File: config.mk
export PLATFORM = asap7
export DESIGN_NAME = uart_echo_fifo_flat
export DESIGN_NICKNAME = d
export VERILOG_FILES = /design/src/rtl/uart_echo_fifo_if.sv /design/src/rtl/uart_echo_fifo.sv /design/src/flat_wrapper.sv
export SDC_FILE = /design/constraint.sdc
export NUM_CORES = 1
export LEC_CHECK = 0
export BUFFER_PORTS_ARGS = -buffer_cell BUFx2_ASAP7_75t_R
export CAP_MARGIN = 15
export CORE_ASPECT_RATIO = 1.2
export CORE_MARGIN = 2
export CORE_UTILIZATION = 30
export CORNER = BC
export DETAILED_ROUTE_END_ITERATION = 10
export HOLD_SLACK_MARGIN = 8.0
export PLACE_DENSITY = 0.44
export SYNTH_ARGS = -nofsm -noshare
export SYNTH_HDL_FRONTEND = slang
export SYNTH_SLANG_ARGS = --single-unit
File: constraint.sdc
# times in ps, capacitances in fF
create_clock -name clk -period 500 [get_ports clk]
set_input_delay 50 -clock clk [delete_from_list [all_inputs] [get_ports clk]]
set_output_delay 50 -clock clk [all_outputs]
set_load 5 [all_outputs]
File: src/rtl/uart_echo_fifo_if.sv
// Pin and status bundle for uart_echo_fifo.
// master = line/host side, slave = the echo block itself.
interface uart_echo_fifo_if #(
  parameter int unsigned FIFO_DEPTH = 16
);
  localparam int unsigned LevelW = $clog2(FIFO_DEPTH) + 1;

  logic              uart_rx_pin;
  logic              uart_tx_pin;
  logic              tx_en;
  logic              err_clr;
  logic [LevelW-1:0] fifo_level;
  logic              tx_busy;
  logic              parity_err;
  logic              frame_err;
  logic              overrun_err;

  modport master (
    output uart_rx_pin, tx_en, err_clr,
    input  uart_tx_pin, fifo_level, tx_busy, parity_err, frame_err, overrun_err
  );

  modport slave (
    input  uart_rx_pin, tx_en, err_clr,
    output uart_tx_pin, fifo_level, tx_busy, parity_err, frame_err, overrun_err
  );
endinterface

File: src/rtl/uart_echo_fifo.sv
// UART receiver feeding a byte FIFO that is echoed back out of a UART transmitter.
// RX uses a shared 16x oversample tick; TX times bits with its own per-frame counter.
module uart_echo_fifo #(
  parameter int unsigned CLK_FREQ   = 125_000_000,
  parameter int unsigned BAUD_RATE  = 115200,
  parameter int unsigned DATA_BITS  = 8,
  parameter int unsigned PARITY     = 0,
  parameter int unsigned STOP_BITS  = 1,
  parameter int unsigned FIFO_DEPTH = 16
) (
  input logic             clk,
  input logic             rst_n,
  uart_echo_fifo_if.slave pins_io
);
  localparam int unsigned DivRaw  = (CLK_FREQ + 8 * BAUD_RATE) / (16 * BAUD_RATE);
  localparam int unsigned Div     = (DivRaw == 0) ? 1 : DivRaw;
  localparam int unsigned DivW    = (Div > 1) ? $clog2(Div) : 1;
  localparam int unsigned BitClks = 16 * Div;
  localparam int unsigned BitW    = $clog2(BitClks);
  localparam int unsigned AddrW   = $clog2(FIFO_DEPTH);
  localparam int unsigned LevelW  = AddrW + 1;

  typedef enum logic [2:0] {RxIdle, RxStart, RxData, RxParity, RxStop} rx_state_e;
  typedef enum logic [2:0] {TxIdle, TxStart, TxData, TxParity, TxStop} tx_state_e;

  // Oversample tick and RX synchroniser
  logic [DivW-1:0] div_q, div_d;
  logic            tick;
  logic            rx_s1_q, rx_s1_d, rx_s2_q, rx_s2_d, rx;

  always_comb begin
    tick    = (div_q == DivW'(Div - 1));
    div_d   = tick ? '0 : div_q + 1'b1;
    rx_s1_d = pins_io.uart_rx_pin;
    rx_s2_d = rx_s1_q;
    rx      = rx_s2_q;
  end

  // RX state
  rx_state_e              rx_state_q, rx_state_d;
  logic [3:0]             rx_tick_q, rx_tick_d;
  logic [3:0]             rx_bit_q, rx_bit_d;
  logic [DATA_BITS-1:0]   rx_shift_q, rx_shift_d;
  logic                   rx_par_bad_q, rx_par_bad_d;
  logic                   rx_push_q, rx_push_d;
  logic                   rx_par_exp;
  logic                   par_evt, frm_evt, ovr_evt;

  always_comb begin
    rx_state_d   = rx_state_q;
    rx_tick_d    = rx_tick_q;
    rx_bit_d     = rx_bit_q;
    rx_shift_d   = rx_shift_q;
    rx_par_bad_d = rx_par_bad_q;
    rx_push_d    = 1'b0;
    par_evt      = 1'b0;
    frm_evt      = 1'b0;
    rx_par_exp   = (PARITY == 1) ? ~^rx_shift_q : ^rx_shift_q;
    unique case (rx_state_q)
      RxIdle: begin
        if (!rx) begin
          rx_state_d = RxStart;
          rx_tick_d  = '0;
        end
      end
      RxStart: begin
        if (tick) begin
          if (rx_tick_q == 4'd7) begin
            // Mid start bit: a high line here was a glitch, not a frame
            rx_tick_d    = '0;
            rx_bit_d     = '0;
            rx_par_bad_d = 1'b0;
            rx_state_d   = rx ? RxIdle : RxData;
          end else begin
            rx_tick_d = rx_tick_q + 4'd1;
          end
        end
      end
      RxData: begin
        if (tick) begin
          if (rx_tick_q == 4'd15) begin
            rx_tick_d  = '0;
            rx_shift_d = {rx, rx_shift_q[DATA_BITS-1:1]};
            if (rx_bit_q == 4'(DATA_BITS - 1)) begin
              rx_state_d = (PARITY != 0) ? RxParity : RxStop;
            end else begin
              rx_bit_d = rx_bit_q + 4'd1;
            end
          end else begin
            rx_tick_d = rx_tick_q + 4'd1;
          end
        end
      end
      RxParity: begin
        if (tick) begin
          if (rx_tick_q == 4'd15) begin
            rx_tick_d  = '0;
            rx_state_d = RxStop;
            if (rx != rx_par_exp) begin
              par_evt      = 1'b1;
              rx_par_bad_d = 1'b1;
            end
          end else begin
            rx_tick_d = rx_tick_q + 4'd1;
          end
        end
      end
      RxStop: begin
        if (tick) begin
          if (rx_tick_q == 4'd15) begin
            rx_tick_d  = '0;
            rx_state_d = RxIdle;
            if (!rx) begin
              frm_evt = 1'b1;
            end else if (!rx_par_bad_q) begin
              rx_push_d = 1'b1;
            end
          end else begin
            rx_tick_d = rx_tick_q + 4'd1;
          end
        end
      end
      default: rx_state_d = RxIdle;
    endcase
  end

  // FIFO
  logic [DATA_BITS-1:0] mem_q [FIFO_DEPTH];
  logic [AddrW-1:0]     wr_ptr_q, wr_ptr_d, rd_ptr_q, rd_ptr_d;
  logic [LevelW-1:0]    count_q, count_d;
  logic [DATA_BITS-1:0] head;
  logic                 pop, push_ok, full, empty;
  tx_state_e            tx_state_q, tx_state_d;

  always_comb begin
    full     = (count_q == LevelW'(FIFO_DEPTH));
    empty    = (count_q == '0);
    head     = mem_q[rd_ptr_q];
    pop      = (tx_state_q == TxIdle) && pins_io.tx_en && !empty;
    // A pop in the same cycle frees the slot the push needs
    push_ok  = rx_push_q && (!full || pop);
    ovr_evt  = rx_push_q && full && !pop;
    wr_ptr_d = push_ok ? wr_ptr_q + 1'b1 : wr_ptr_q;
    rd_ptr_d = pop ? rd_ptr_q + 1'b1 : rd_ptr_q;
    count_d  = count_q;
    if (push_ok && !pop) begin
      count_d = count_q + 1'b1;
    end else if (pop && !push_ok) begin
      count_d = count_q - 1'b1;
    end
  end

  always_ff @(posedge clk) begin
    if (push_ok) begin
      mem_q[wr_ptr_q] <= rx_shift_q;
    end
  end

  // TX state
  logic [BitW-1:0]      tx_cnt_q, tx_cnt_d;
  logic [3:0]           tx_bit_q, tx_bit_d;
  logic [DATA_BITS-1:0] tx_shift_q, tx_shift_d;
  logic                 tx_par_q, tx_par_d;
  logic                 tx_stop_q, tx_stop_d;
  logic                 tx_pin_q, tx_pin_d;
  logic                 tx_busy_q, tx_busy_d;
  logic                 tx_bit_end;

  always_comb begin
    tx_state_d = tx_state_q;
    tx_bit_d   = tx_bit_q;
    tx_shift_d = tx_shift_q;
    tx_par_d   = tx_par_q;
    tx_stop_d  = tx_stop_q;
    tx_pin_d   = tx_pin_q;
    tx_busy_d  = tx_busy_q;
    tx_bit_end = (tx_cnt_q == BitW'(BitClks - 1));
    tx_cnt_d   = tx_bit_end ? '0 : tx_cnt_q + 1'b1;
    unique case (tx_state_q)
      TxIdle: begin
        tx_cnt_d = '0;
        if (pop) begin
          tx_state_d = TxStart;
          tx_shift_d = head;
          tx_par_d   = (PARITY == 1) ? ~^head : ^head;
          tx_pin_d   = 1'b0;
          tx_busy_d  = 1'b1;
        end
      end
      TxStart: begin
        if (tx_bit_end) begin
          tx_state_d = TxData;
          tx_bit_d   = '0;
          tx_pin_d   = tx_shift_q[0];
        end
      end
      TxData: begin
        if (tx_bit_end) begin
          if (tx_bit_q == 4'(DATA_BITS - 1)) begin
            tx_stop_d = 1'b0;
            if (PARITY != 0) begin
              tx_state_d = TxParity;
              tx_pin_d   = tx_par_q;
            end else begin
              tx_state_d = TxStop;
              tx_pin_d   = 1'b1;
            end
          end else begin
            tx_bit_d   = tx_bit_q + 4'd1;
            tx_shift_d = tx_shift_q >> 1;
            tx_pin_d   = tx_shift_d[0];
          end
        end
      end
      TxParity: begin
        if (tx_bit_end) begin
          tx_state_d = TxStop;
          tx_pin_d   = 1'b1;
        end
      end
      TxStop: begin
        if (tx_bit_end) begin
          if (tx_stop_q == 1'(STOP_BITS - 1)) begin
            tx_state_d = TxIdle;
            tx_busy_d  = 1'b0;
          end else begin
            tx_stop_d = 1'b1;
          end
        end
      end
      default: tx_state_d = TxIdle;
    endcase
  end

  // Sticky errors: a new event in the clearing cycle wins
  logic par_err_q, par_err_d, frm_err_q, frm_err_d, ovr_err_q, ovr_err_d;

  always_comb begin
    par_err_d = par_evt | (par_err_q & ~pins_io.err_clr);
    frm_err_d = frm_evt | (frm_err_q & ~pins_io.err_clr);
    ovr_err_d = ovr_evt | (ovr_err_q & ~pins_io.err_clr);
  end

  always_ff @(posedge clk or negedge rst_n) begin
    if (!rst_n) begin
      div_q        <= '0;
      rx_s1_q      <= 1'b1;
      rx_s2_q      <= 1'b1;
      rx_state_q   <= RxIdle;
      rx_tick_q    <= '0;
      rx_bit_q     <= '0;
      rx_shift_q   <= '0;
      rx_par_bad_q <= 1'b0;
      rx_push_q    <= 1'b0;
      wr_ptr_q     <= '0;
      rd_ptr_q     <= '0;
      count_q      <= '0;
      tx_state_q   <= TxIdle;
      tx_cnt_q     <= '0;
      tx_bit_q     <= '0;
      tx_shift_q   <= '0;
      tx_par_q     <= 1'b0;
      tx_stop_q    <= 1'b0;
      tx_pin_q     <= 1'b1;
      tx_busy_q    <= 1'b0;
      par_err_q    <= 1'b0;
      frm_err_q    <= 1'b0;
      ovr_err_q    <= 1'b0;
    end else begin
      div_q        <= div_d;
      rx_s1_q      <= rx_s1_d;
      rx_s2_q      <= rx_s2_d;
      rx_state_q   <= rx_state_d;
      rx_tick_q    <= rx_tick_d;
      rx_bit_q     <= rx_bit_d;
      rx_shift_q   <= rx_shift_d;
      rx_par_bad_q <= rx_par_bad_d;
      rx_push_q    <= rx_push_d;
      wr_ptr_q     <= wr_ptr_d;
      rd_ptr_q     <= rd_ptr_d;
      count_q      <= count_d;
      tx_state_q   <= tx_state_d;
      tx_cnt_q     <= tx_cnt_d;
      tx_bit_q     <= tx_bit_d;
      tx_shift_q   <= tx_shift_d;
      tx_par_q     <= tx_par_d;
      tx_stop_q    <= tx_stop_d;
      tx_pin_q     <= tx_pin_d;
      tx_busy_q    <= tx_busy_d;
      par_err_q    <= par_err_d;
      frm_err_q    <= frm_err_d;
      ovr_err_q    <= ovr_err_d;
    end
  end

  assign pins_io.uart_tx_pin = tx_pin_q;
  assign pins_io.tx_busy     = tx_busy_q;
  assign pins_io.fifo_level  = count_q;
  assign pins_io.parity_err  = par_err_q;
  assign pins_io.frame_err   = frm_err_q;
  assign pins_io.overrun_err = ovr_err_q;
endmodule

File: src/flat_wrapper.sv
// flat-port wrapper written by rule: the top's interface ports become plain ports
module uart_echo_fifo_flat 
#(
  parameter int unsigned CLK_FREQ   = 125_000_000,
  parameter int unsigned BAUD_RATE  = 115200,
  parameter int unsigned DATA_BITS  = 8,
  parameter int unsigned PARITY     = 0,
  parameter int unsigned STOP_BITS  = 1,
  parameter int unsigned FIFO_DEPTH = 16
)
  (clk, rst_n, pins_io_uart_rx_pin, pins_io_tx_en, pins_io_err_clr, pins_io_uart_tx_pin, pins_io_fifo_level, pins_io_tx_busy, pins_io_parity_err, pins_io_frame_err, pins_io_overrun_err);
  uart_echo_fifo_if #(.FIFO_DEPTH(FIFO_DEPTH)) pins_io_i ();
  input logic clk;
  input logic rst_n;
  input wire logic [$bits(pins_io_i.uart_rx_pin)-1:0] pins_io_uart_rx_pin;
  input wire logic [$bits(pins_io_i.tx_en)-1:0] pins_io_tx_en;
  input wire logic [$bits(pins_io_i.err_clr)-1:0] pins_io_err_clr;
  output wire logic [$bits(pins_io_i.uart_tx_pin)-1:0] pins_io_uart_tx_pin;
  output wire logic [$bits(pins_io_i.fifo_level)-1:0] pins_io_fifo_level;
  output wire logic [$bits(pins_io_i.tx_busy)-1:0] pins_io_tx_busy;
  output wire logic [$bits(pins_io_i.parity_err)-1:0] pins_io_parity_err;
  output wire logic [$bits(pins_io_i.frame_err)-1:0] pins_io_frame_err;
  output wire logic [$bits(pins_io_i.overrun_err)-1:0] pins_io_overrun_err;
  assign pins_io_i.uart_rx_pin = pins_io_uart_rx_pin;
  assign pins_io_i.tx_en = pins_io_tx_en;
  assign pins_io_i.err_clr = pins_io_err_clr;
  assign pins_io_uart_tx_pin = pins_io_i.uart_tx_pin;
  assign pins_io_fifo_level = pins_io_i.fifo_level;
  assign pins_io_tx_busy = pins_io_i.tx_busy;
  assign pins_io_parity_err = pins_io_i.parity_err;
  assign pins_io_frame_err = pins_io_i.frame_err;
  assign pins_io_overrun_err = pins_io_i.overrun_err;
  uart_echo_fifo #(.CLK_FREQ(CLK_FREQ), .BAUD_RATE(BAUD_RATE), .DATA_BITS(DATA_BITS), .PARITY(PARITY), .STOP_BITS(STOP_BITS), .FIFO_DEPTH(FIFO_DEPTH)) u_core (.clk(clk), .rst_n(rst_n), .pins_io(pins_io_i));
endmodule
==> results of run 1 <==
==> metal layers <==
metal | up-vias | wire [µm] | part of all wire
M3 | 165 | 1625 | 0.52
M7 | - | 0 | 0
M5 | 0 | 47 | 0.015
M1 | 3479 | - | -
M2 | 5132 | 1363 | 0.43
M6 | 0 | 0 | 0
M4 | 28 | 101 | 0.032
==> synthesized netlist by cell type (all sizes together), types with 7 or more instances <==
library cell,number,share of area
DFFHQN,128,0.25
BUF,70,0.043
AND2,187,0.11
OR3,23,0.014
NAND2,34,0.020
AND4,11,0.0079
AOI21,134,0.11
OA21,19,0.013
OAI21,12,0.0095
AO21,77,0.046
NOR2,30,0.021
DFFASRHQN,74,0.19
OR2,30,0.018
AND3,34,0.020
OA211,20,0.016
XOR2,7,0.0077
OAI22,10,0.0099
AO221,7,0.0070
OR4,10,0.0071
XNOR2,18,0.020
AO22,21,0.019
INV,55,0.017
==> report_power, final <==
| part | switching, µW | internal, µW | total [µW] |
|---|---|---|---|
| Sequential | 52.2 | 603 | 655 |
| Combinational | 183 | 114 | 298 |
| Clock | 242 | 290 | 532 |
==> flip-flops by register name, indices dropped and copies added (netlist names), 3 cells and up <==
| signal | flops |
|---|---|
| u_core.mem_q | 128 |
| u_core.tx_cnt_q | 11 |
| u_core.rx_shift_q | 8 |
| u_core.tx_shift_q | 8 |
| u_core.div_q | 7 |
| u_core.pins_io.fifo_level | 5 |
| u_core.rd_ptr_q | 4 |
| u_core.rx_bit_q | 4 |
| u_core.rx_tick_q | 4 |
| u_core.tx_bit_q | 4 |
| u_core.wr_ptr_q | 4 |
| u_core.rx_state_q | 3 |
| u_core.tx_state_q | 3 |
==> layout make-up <==
type	instances	share of cell area
well taps	178	0.03326
clock buffers	19	0.03251
tie cells	74	0.02074
flip-flops and latches	202	0.4189
inverters	55	0.01551
clock inverters	5	0.004391
multi-input cells	703	0.4638
repair buffers	22	0.01093
==> per-stage QoR <==
step	setup WS [ps]	utilization	instances	hold slack, ps	total power, µW
2_1_floorplan	276.5	-	1104	24.21	931.8
3_3_place_gp	207.3	0.3106	1229	30.99	978.3
3_5_place_dp	207.3	0.3106	1229	31.35	977.4
4_1_cts	202.7	0.3233	1258	10.38	1505
5_1_grt	190.8	0.3233	1258	10.37	1538
6_report	209.8	0.3233	1258	12.63	1486
==> timing repair <==
item,4_1_cts,5_1_grt
hold buffers,5,0
resized for setup,0,0
endpoints found under the hold margin,2,0
setup buffers,0,0
==> path summary, 6_finish.rpt <==
| path | slack, ps | endpoint | from | depth (start not counted) |
|---|---|---|---|---|
| max | 210 | u_core.tx_shift_q[1] | u_core.rd_ptr_q[0] | 7 |
| min | 13 | u_core.tx_cnt_q[3] | rst_n | 1 |
| max reg2reg | 210 | u_core.tx_shift_q[1] | u_core.rd_ptr_q[0] | 7 |
| min reg2reg | 30 | u_core.rx | u_core.rx_s1_q | 1 |
| max in group asynchronous | 404 | u_core.pins_io.uart_tx_pin | rst_n | 2 |
| min in group clk | 13 | u_core.pins_io.parity_err | pins_io_err_clr | 4 |
==> logic make-up (layout without fill, tap and decap cells) <==
kind of cell | count (synthesis) | count (layout) | share of synthesized area
AND/OR/NAND/NOR | 368 | 368 | 0.2295
AO/OA/AOI/OAI | 308 | 308 | 0.2344
flip-flops | 202 | 202 | 0.4460
buffers and inverters | 125 | 101 | 0.05988
XOR/XNOR | 25 | 25 | 0.02765
adder cells (fa/ha/maj) | 2 | 2 | 0.002288
other | 1 | 74 | 0.0002984
==> summary.md, run 1 <==
| Metric | Value |
|---|---|
| Most common flop cell mapped by yosys | DFFHQNx1 |
| Area of the multi-input gates | 72.38 µm² |
| H-tree depth | 1 |
| Seq cells post-synth | 202 |
| Overall die width | 24.18 µm |
| CP arrival | 335 ps |
| Remaining DRCs | 0 |
| GR Util All Layers | 0.05499 |
| Initial Utilization | 0.3036 |
| Wire per inst | 2.494 µm |
| RePlAce Congestion | 0.5465 |
| Design Area, Final | 156.1 µm² |
| Fillers | 2236 |
| CTS tree | built |
| GRT busiest layer | M2 |
| Worst-path cell chain | INVx1, BUFx3, AO21x1, AO22x1, AO221x1, OA211x2, OAI22x1 |
| Peak fanout along the critical path | 32 |
| Area Growth Syn to Fin | 6.475% |
| Die height | 28.21 µm |
| Outcome | finished, final reports clean |
| M3 Use GR | 0.1182 |
| Final setup viols | 0 |
| Number of library cell types mapped by synthesis | 40 |
| Core Box Area | 482.7 µm² |
| Final ANT Viol Nets | 0 |
| Clock skew | 7.940 ps |
| Via count | 8804 |
| Startpoint type of the worst setup path | register |
| Initial DRC Count | 179 |
| RSZ-0062 raised after global routing | false |
| First-pass GRT wire length | 4.802 mm |
| Synth warn | 1 |
| Ys async rst share | 0.3663 |
| Register area | 65.38 µm² |
| GR Layer Usage M4 | 0.008223 |
| # rows | 89 |
| Max Freq | 3446 MHz |
| GRT M2 Usage | 0.1290 |
| Worst min path class | in -> async |
| Commonest non-fill, non-tap cells in the layout | AND2x2, AOI21x1, DFFHQNx1 |
| DRT Pass-1 Iters | 4 |
| Leakage power | 0.09998 µW |
| Crit Path Category | reg -> reg |
| Post-synthesis cell area | 146.6 µm² |
| Num CTS Buffers | 14 |
| WP buf/inv | 2 |
| Hpwl dp | 2.139 mm |
| WL final | 3.137 mm |
| Pin count of the biggest net entering global routing | 68 |
| Final Slew Violations | 0 |
| Pwr dens | 9520 nW/µm² |
| Antenna diodes | 0 |
| Via-to-Cell Ratio | 6.998 |
| Global route overflow | 0 |
| Critical Path RT | 544 ps |
| TNS Setup | 0 ps |
| Peak supply drop | 0.002705 V |
| Final period utilization | 0.5804 |
| Clk sink count | 202 |
| Sequential area share after synthesis | 0.4460 |
| Tmin final | 290.2 ps |
| Commonest non-fill, non-tap cell in the layout | AND2x2 |
| Ports | 15 |
| Worst Tran Pin Value | 190.6 ps |
| Layout Nets | 1078 |
| Fraction of layout cells with a size suffix above 1 | 0.3139 |
| Vias in the first global route | 8242 |
| Slowest stage delay, CP | 62 ps |
| Mapped Cells | 1031 |
| Relative max-transition margin | 0.4044 |
| Placed inst area | 149.9 µm² |
| CTS root buffer | BUFx8 |
| Clock Tree Buf Depth | 3 |
| Final Hold Fails | 0 |
| Clk pin slew, worst setup/hold paths | 17 ps |
| Total of max-cap violations | 0 |
| Avg Cell Area, Syn | 0.1422 µm² |
| CP top delay family | buffers and inverters |
| PortBufs | 14 |
| Skew-Pair Late Insertion Delay | 65 ps |
| Crit end category | register |
| Die area | 682.1 µm² |
| Worst path slowest cell | INVx1 |
No activity file was read; power rests on OpenSTA's default activity.
==> inputs of run 2 (changes only) <==
--- a/config.mk
+++ b/config.mk
@@ -5,6 +5,7 @@
 export SDC_FILE = /design/constraint.sdc
 export NUM_CORES = 1
 export LEC_CHECK = 0
+export ABC_AREA = 1
 export BUFFER_PORTS_ARGS = -buffer_cell BUFx2_ASAP7_75t_R
 export CAP_MARGIN = 15
 export CORE_ASPECT_RATIO = 1.2
==> constraint.sdc (replaced) <==
# times in ps, capacitances in fF
create_clock -name clk -period 270 [get_ports clk]
set_input_delay 27 -clock clk [delete_from_list [all_inputs] [get_ports clk]]
set_output_delay 27 -clock clk [all_outputs]
set_load 5 [all_outputs]
==> summary.md, run 2 <==
| Metric | Value |
|---|---|
| Pwr dens | 21440 nW/µm² (+130%) |
| Final Hold Fails | 0 (unchanged) |
| Crit end category | register |
| RSZ-0062 raised after global routing | false |
| Clk sink count | 202 (unchanged) |
| Die area | 705.6 µm² (+3.5%) |
| Area Growth Syn to Fin | 9.404% |
| Outcome | finished, final reports clean |
| Post-CTS Setup Inserts | 0 (unchanged) |
| Antenna diodes | 0 (unchanged) |
| Overall die width | 24.59 µm (+1.7%) |
| Most frequent cells after synthesis | AO21x1, NAND2x1, INVx1 |
| WL final | 3.159 mm (+0.70%) |
| WHS Path Cells | 5 |
| CP arrival | 308 ps (-26 ps) |
| Peak fanout along the critical path | 16 (-50%) |
| Cts hold-fix bufs | 15 (+10) |
| Hpwl dp | 2.193 mm (+2.6%) |
| Die height | 28.70 µm (+1.7%) |
| Pin count of the biggest net entering global routing | 43 (-37%) |
| Final Slew Violations | 0 (unchanged) |
| Max Freq | 3975 MHz (+15%) |
| Ports | 15 (unchanged) |
| Startpoint type of the worst setup path | register |
| Global route overflow | 0 (unchanged) |
| Fraction of layout cells with a size suffix above 1 | 0.1932 (-0.1207) |
| First-pass GRT wire length | 4.840 mm (+0.79%) |
| Worst-case reg-to-reg path depth | 9 (+2) |
| Final ANT Viol Nets | 0 (unchanged) |
| Num CTS Buffers | 14 (unchanged) |
| Ys async rst share | 0.3663 (unchanged) |
| Clock skew | 6.371 ps (-1.569 ps) |
| R2r setup slk | 18 ps (-191 ps) |
| Leakage power | 0.09813 µW (-1.8%) |
| H-tree depth | 1 (unchanged) |
| Vias in the first global route | 8545 (+3.7%) |
| Number of flip-flops in the largest register | 128 (unchanged) |
| RePlAce Congestion | 0.5382 (-1.5%) |
| Clk pin slew, worst setup/hold paths | 12 ps (-5 ps) |
| Via count | 9596 (+9.0%) |
| Seq cells post-synth | 202 (unchanged) |
| Sequential area share after synthesis | 0.4286 (-0.01748) |
| Mapped Cells | 1165 (+13%) |
| Skew-Pair Late Insertion Delay | 64 ps (-2 ps) |
| Largest cells by area after synthesis | DFFHQNx1, DFFASRHQNx1, AO21x1 |
| Critical Path RT | 327 ps (-217 ps) |
| Final setup viols | 0 (unchanged) |
| Most common flop cell mapped by yosys | DFFHQNx1 |
| Peak supply drop | 0.005000 V (+85%) |
| Synth area leader | DFFHQNx1 |
| Worst min path class | in -> reg |
| Total of max-cap violations | 0 (unchanged) |
| Commonest non-fill, non-tap cells in the layout | AO21x1, NAND2x1, INVx1 |
| CTS resizes | 0 (unchanged) |
| Worst Tran Pin Value | 84.54 ps (-106.0 ps) |
| Tmin final | 251.6 ps (-38.63 ps) |
| Initial Utilization | 0.3059 (+0.002294) |
| Layout Nets | 1266 (+17%) |
| Avg Cell Area, Syn | 0.1309 µm² (-7.9%) |
| Yosys top cell area share | 0.2447 (-0.009979) |
| Core Box Area | 498.6 µm² (+3.3%) |
| Wire per inst | 2.182 µm (-13%) |
| Regs by FF count | u_core.mem_q x128, u_core.tx_cnt_q x11 |
| CTS root buffer | BUFx8 |
| Initial DRC Count | 163 (-8.9%) |
| Post-synthesis cell area | 152.6 µm² (+4.1%) |
| CTS tree | built |
| Synth warn | 1 (unchanged) |
| DRT Pass-1 Iters | 4 (unchanged) |
| PortBufs | 14 (unchanged) |
| Commonest non-fill, non-tap cell in the layout | AO21x1 |
| Final period utilization | 0.9318 (+0.3514) |
| Remaining DRCs | 0 (unchanged) |
| Power Total | 3579 µW (+140%) |
| Via-to-Cell Ratio | 6.627 (-5.3%) |
| Biggest register | u_core.mem_q |
| Number of library cell types mapped by synthesis | 39 (-2.5%) |
| Crit Path Category | reg -> reg |
| TNS Setup | 0 ps (unchanged) |
| Top-count cell post-synth | AO21x1 |
| Relative max-transition margin | 0.7358 (+0.3314) |
| # rows | 90 (+1.1%) |
| GR Util All Layers | 0.05305 (-0.001947) |
| Clock Tree Buf Depth | 3 (unchanged) |
run 2: critical path, cell delays in order (launching register included):
cell         delay [ps]
DFFASRHQNx1          64
INVx11               12
NOR2x2               17
NAND2x2              15
AOI21x1              18
BUFx3                23
AND3x4               26
NAND2x2              30
NOR2x1               13
AO21x1               17
run 2: cell families (layout without fill, tap and decap cells):
| kind of cell | after synthesis | after routing | share of synthesized area |
|---|---|---|---|
| compound gates | 370 | 370 | 0.2420 |
| xor+xnor | 23 | 23 | 0.02418 |
| fa+ha+maj | 1 | 1 | 0.001338 |
| buf+inv | 199 | 229 | 0.07522 |
| flops | 202 | 202 | 0.4286 |
| other cells | 1 | 74 | 0.0002867 |
| simple gates | 369 | 369 | 0.2284 |
run 2: cell type report:
class	instances	area, µm²
Clock buffer	22	5.453
Clock inverter	2	0.3062
Fill cell	2416	331.7
Inverter	143	6.444
Multi-Input combinational cell	763	75.66
Sequential cell	202	65.38
Tap cell	180	5.249
Tie cell	74	3.237
Timing Repair Buffer	62	5.176
run 2: per-stage QoR:
stage | setup WS [ps] | utilization | instance area [µm²] | std cells | hold slack (ps)
after floorplan | 11.36 | - | 155.7 | 1238 | 1.208
after global placement | 18.27 | 0.3210 | 160.0 | 1409 | 28.19
after detailed placement | 17.00 | 0.3210 | 160.0 | 1409 | 28.21
after CTS | 18.62 | 0.3347 | 166.9 | 1448 | 11.30
after global routing | 5.597 | 0.3347 | 166.9 | 1448 | 14.28
final | 18.41 | 0.3347 | 166.9 | 1448 | 15.87
run 2: routing by layer:
metal	routed length [µm]	up-vias	share of wire	track usage
M7	0	-	0	0
M6	0	0	0	0
M5	57	0	0.018	0.01009
M4	115	34	0.036	0.006585
M3	1527	229	0.48	0.1077
M2	1457	5487	0.46	0.1320
M1	-	3846	-	-
run 2: power breakdown:
part | total, µW | internal (µW) | switching, µW
combinational | 1400 | 511 | 890
sequential | 1170 | 1110 | 62.0
clock | 1010 | 565 | 442
run 2: worst paths after layout:
path | startpoint | end
worst min register to register | u_core.rx_s1_q | u_core.rx
worst max register to register | u_core.tx_state_q[1] | u_core.mem_q[2][4]
min in group asynchronous | rst_n | u_core.pins_io.fifo_level[0]
max in group asynchronous | rst_n | u_core.rx
worst min-delay path | pins_io_tx_en | u_core.pins_io.overrun_err
worst max-delay path | u_core.tx_state_q[1] | u_core.mem_q[2][4]
==> inputs of run 3 (changes only) <==
--- a/config.mk
+++ b/config.mk
@@ -8,7 +8,7 @@
 export ABC_AREA = 1
 export BUFFER_PORTS_ARGS = -buffer_cell BUFx2_ASAP7_75t_R
 export CAP_MARGIN = 15
-export CORE_ASPECT_RATIO = 1.2
+export CORE_ASPECT_RATIO = 1.4
 export CORE_MARGIN = 2
 export CORE_UTILIZATION = 30
 export CORNER = BC
==> summary.md, run 3 (synthesized netlist as in run 2, its figures left out) <==
| Metric | Value |
|---|---|
| Antenna diodes | 0 (unchanged) |
| Worst Tran Pin Value | 89.93 ps (+5.383 ps) |
| TNS Setup | 0 ps (unchanged) |
| Number of flip-flops in the largest register | 128 (unchanged) |
| First-pass GRT wire length | 4.891 mm (+1.1%) |
| Top sig layer | M5 |
| Core Box Area | 501.5 µm² (+0.58%) |
| Wire per inst | 2.161 µm (-0.94%) |
| Biggest register | u_core.mem_q |
| Critical Path RT | 326 ps (about the same) |
| Power Total | 3452 µW (-3.6%) |
| CTS tree | built |
| PnR worst setup slack | 13.15 ps (-5.255 ps) |
| # rows | 98 (+8.9%) |
| Via count | 9625 (+0.30%) |
| Crit end category | register |
| Ports | 15 (unchanged) |
| Initial DRC Count | 165 (+1.2%) |
| Area Growth Syn to Fin | 9.241% |
| Overall die width | 23.06 µm (-6.2%) |
| PortBufs | 14 (unchanged) |
| Peak fanout along the critical path | 16 (unchanged) |
| Worst min path class | in -> reg |
| Outcome | finished, final reports clean |
| Setup crit end | u_core.mem_q[2][6] |
| CTS resizes | 0 (unchanged) |
| Initial Utilization | 0.3042 (-0.001761) |
| Via-to-Cell Ratio | 6.574 (-0.79%) |
| M3 wire length | 1.654 mm (+8.3%) |
| CTS root buffer | BUFx8 |
| Leakage power | 0.09751 µW (-0.63%) |
| Clk pin slew, worst setup/hold paths | 13 ps (about the same) |
| Peak supply drop | 0.006718 V (+34%) |
| Commonest non-fill, non-tap cell in the layout | AO21x1 |
| DRT Pass-1 Iters | 4 (unchanged) |
| RSZ-0062 raised after global routing | false |
| Crit. Startpoint | u_core.tx_state_q[1] |
| Worst-case reg-to-reg path depth | 9 (unchanged) |
| Clock skew | 5.436 ps (-0.9351 ps) |
| Final Hold Fails | 0 (unchanged) |
| Die height | 30.68 µm (+6.9%) |
| Commonest non-fill, non-tap cells in the layout | AO21x1, NAND2x1, INVx1 |
| Routed length on M2 | 1.335 mm (-8.4%) |
| Vias in the first global route | 8909 (+4.3%) |
| Pin count of the biggest net entering global routing | 47 (+9.3%) |
| RePlAce Congestion | 0.5580 (+3.7%) |
| Tmin final | 256.8 ps (+5.255 ps) |
| R2R Path Start | u_core.tx_state_q[1] |
| Relative max-transition margin | 0.7190 (-0.01682) |
| Die area | 707.4 µm² (+0.26%) |
| Hpwl dp | 2.209 mm (+0.73%) |
| Pwr dens | 20710 nW/µm² (-3.4%) |
| CP arrival | 313 ps (+4 ps) |
| Regs by FF count | u_core.mem_q x128, u_core.tx_cnt_q x11 |
| Global route overflow | 0 (unchanged) |
| R2r setup slk | 13 ps (-5 ps) |
| Min Hold Slack | 11.41 ps (-4.459 ps) |
| Clock Tree Buf Depth | 3 (unchanged) |
| Final setup viols | 0 (unchanged) |
| Startpoint type of the worst setup path | register |
| Total of max-cap violations | 0 (unchanged) |
| Crit Path Category | reg -> reg |
| Final period utilization | 0.9513 (+0.01946) |
| GR Util All Layers | 0.05377 (+0.0007218) |
| M4 WL | 107 µm (-7.0%) |
| Skew-Pair Late Insertion Delay | 62 ps (-2 ps) |
| WL final | 3.164 mm (+0.16%) |
| Fillers | 2401 (-0.62%) |
| Final ANT Viol Nets | 0 (unchanged) |
| Design Area, Final | 166.6 µm² (-0.15%) |
| Final Slew Violations | 0 (unchanged) |
| Remaining DRCs | 0 (unchanged) |
| Clk sink count | 202 (unchanged) |
| Fraction of layout cells with a size suffix above 1 | 0.1932 (unchanged) |
| Worst reg2reg path endpoint | u_core.mem_q[2][6] |
| Num CTS Buffers | 13 (-1) |
| Layout Nets | 1268 (+0.16%) |
| Max Freq | 3893 MHz (-2.0%) |
| Placed inst area | 160.9 µm² (+0.56%) |
| H-tree depth | 1 (unchanged) |
| Post-place setup slack | 13.88 ps (-3.119 ps) |
run 3: cell count changes in the layout (fill, tap and decap cells not counted):
| cell | delta |
|---|---|
| BUFx6f | +3 |
| BUFx12 | -2 |
| BUFx16f | -2 |
| INVx3 | +2 |
| BUFx4f | +1 |
| INVx11 | -1 |
| INVx6 | -1 |
run 3: where the power goes:
| group | total [µW] | switching (µW) | internal (µW) |
|---|---|---|---|
| clock | 861 | 409 | 452 |
| combinational | 1420 | 895 | 523 |
| sequential | 1170 | 64.9 | 1110 |
| total | 3450 | 1370 | 2080 |
run 3: area by class of cell:
type,instances,area (µm²),area share
sequential,202,65.38,0.3923
multi-input combinational,763,75.66,0.4540
clock buffer,19,4.461,0.02677
tie,74,3.237,0.01942
timing repair buffer,65,5.613,0.03368
inverter,143,6.444,0.03867
clock inverter,2,0.1458,0.0008749
tap,196,5.715,0.03430
run 3: routing by layer:
metal,vias up,GRT usage
M1,3848,-
M2,5513,0.1244
M3,219,0.1181
M4,45,0.004581
M5,0,0.01109
M6,0,0
M7,-,0
run 3: how the worst min path moves through the flow:
stage / from / end / cells past startpoint
after floorplan: rst_n / u_core.pins_io.uart_tx_pin / 0
after global routing: pins_io_uart_rx_pin / u_core.rx_s1_q / 5
after detailed placement: pins_io_uart_rx_pin / u_core.rx_s1_q / 1
final: pins_io_uart_rx_pin / u_core.rx_s1_q / 5
after global placement: pins_io_uart_rx_pin / u_core.rx_s1_q / 1
after CTS: pins_io_uart_rx_pin / u_core.rx_s1_q / 5
run 3: stage by stage:
stage          utilization  std cells
4_1_cts             0.3323       1464
3_3_place_gp        0.3209       1428
2_1_floorplan            -       1238
6_report            0.3323       1464
5_1_grt             0.3323       1464
3_5_place_dp        0.3209       1428
run 3: timing repair:
| action | in CTS | in global routing |
|---|---|---|
| hold buffers | 15 | 0 |
| hold endpoints to repair | 25 | 0 |
| setup buffers | 0 | 0 |
run 3: worst max-delay path, stage by stage, from the launching register on:
cell and delay, ps:
DFFASRHQNx1 66, INVx11 13, NOR2x2 17, NAND2x2 14, AOI21x1 18, BUFx3 23, AND3x4 26, NAND2x2 31
NOR2x1 14, AO21x2 20
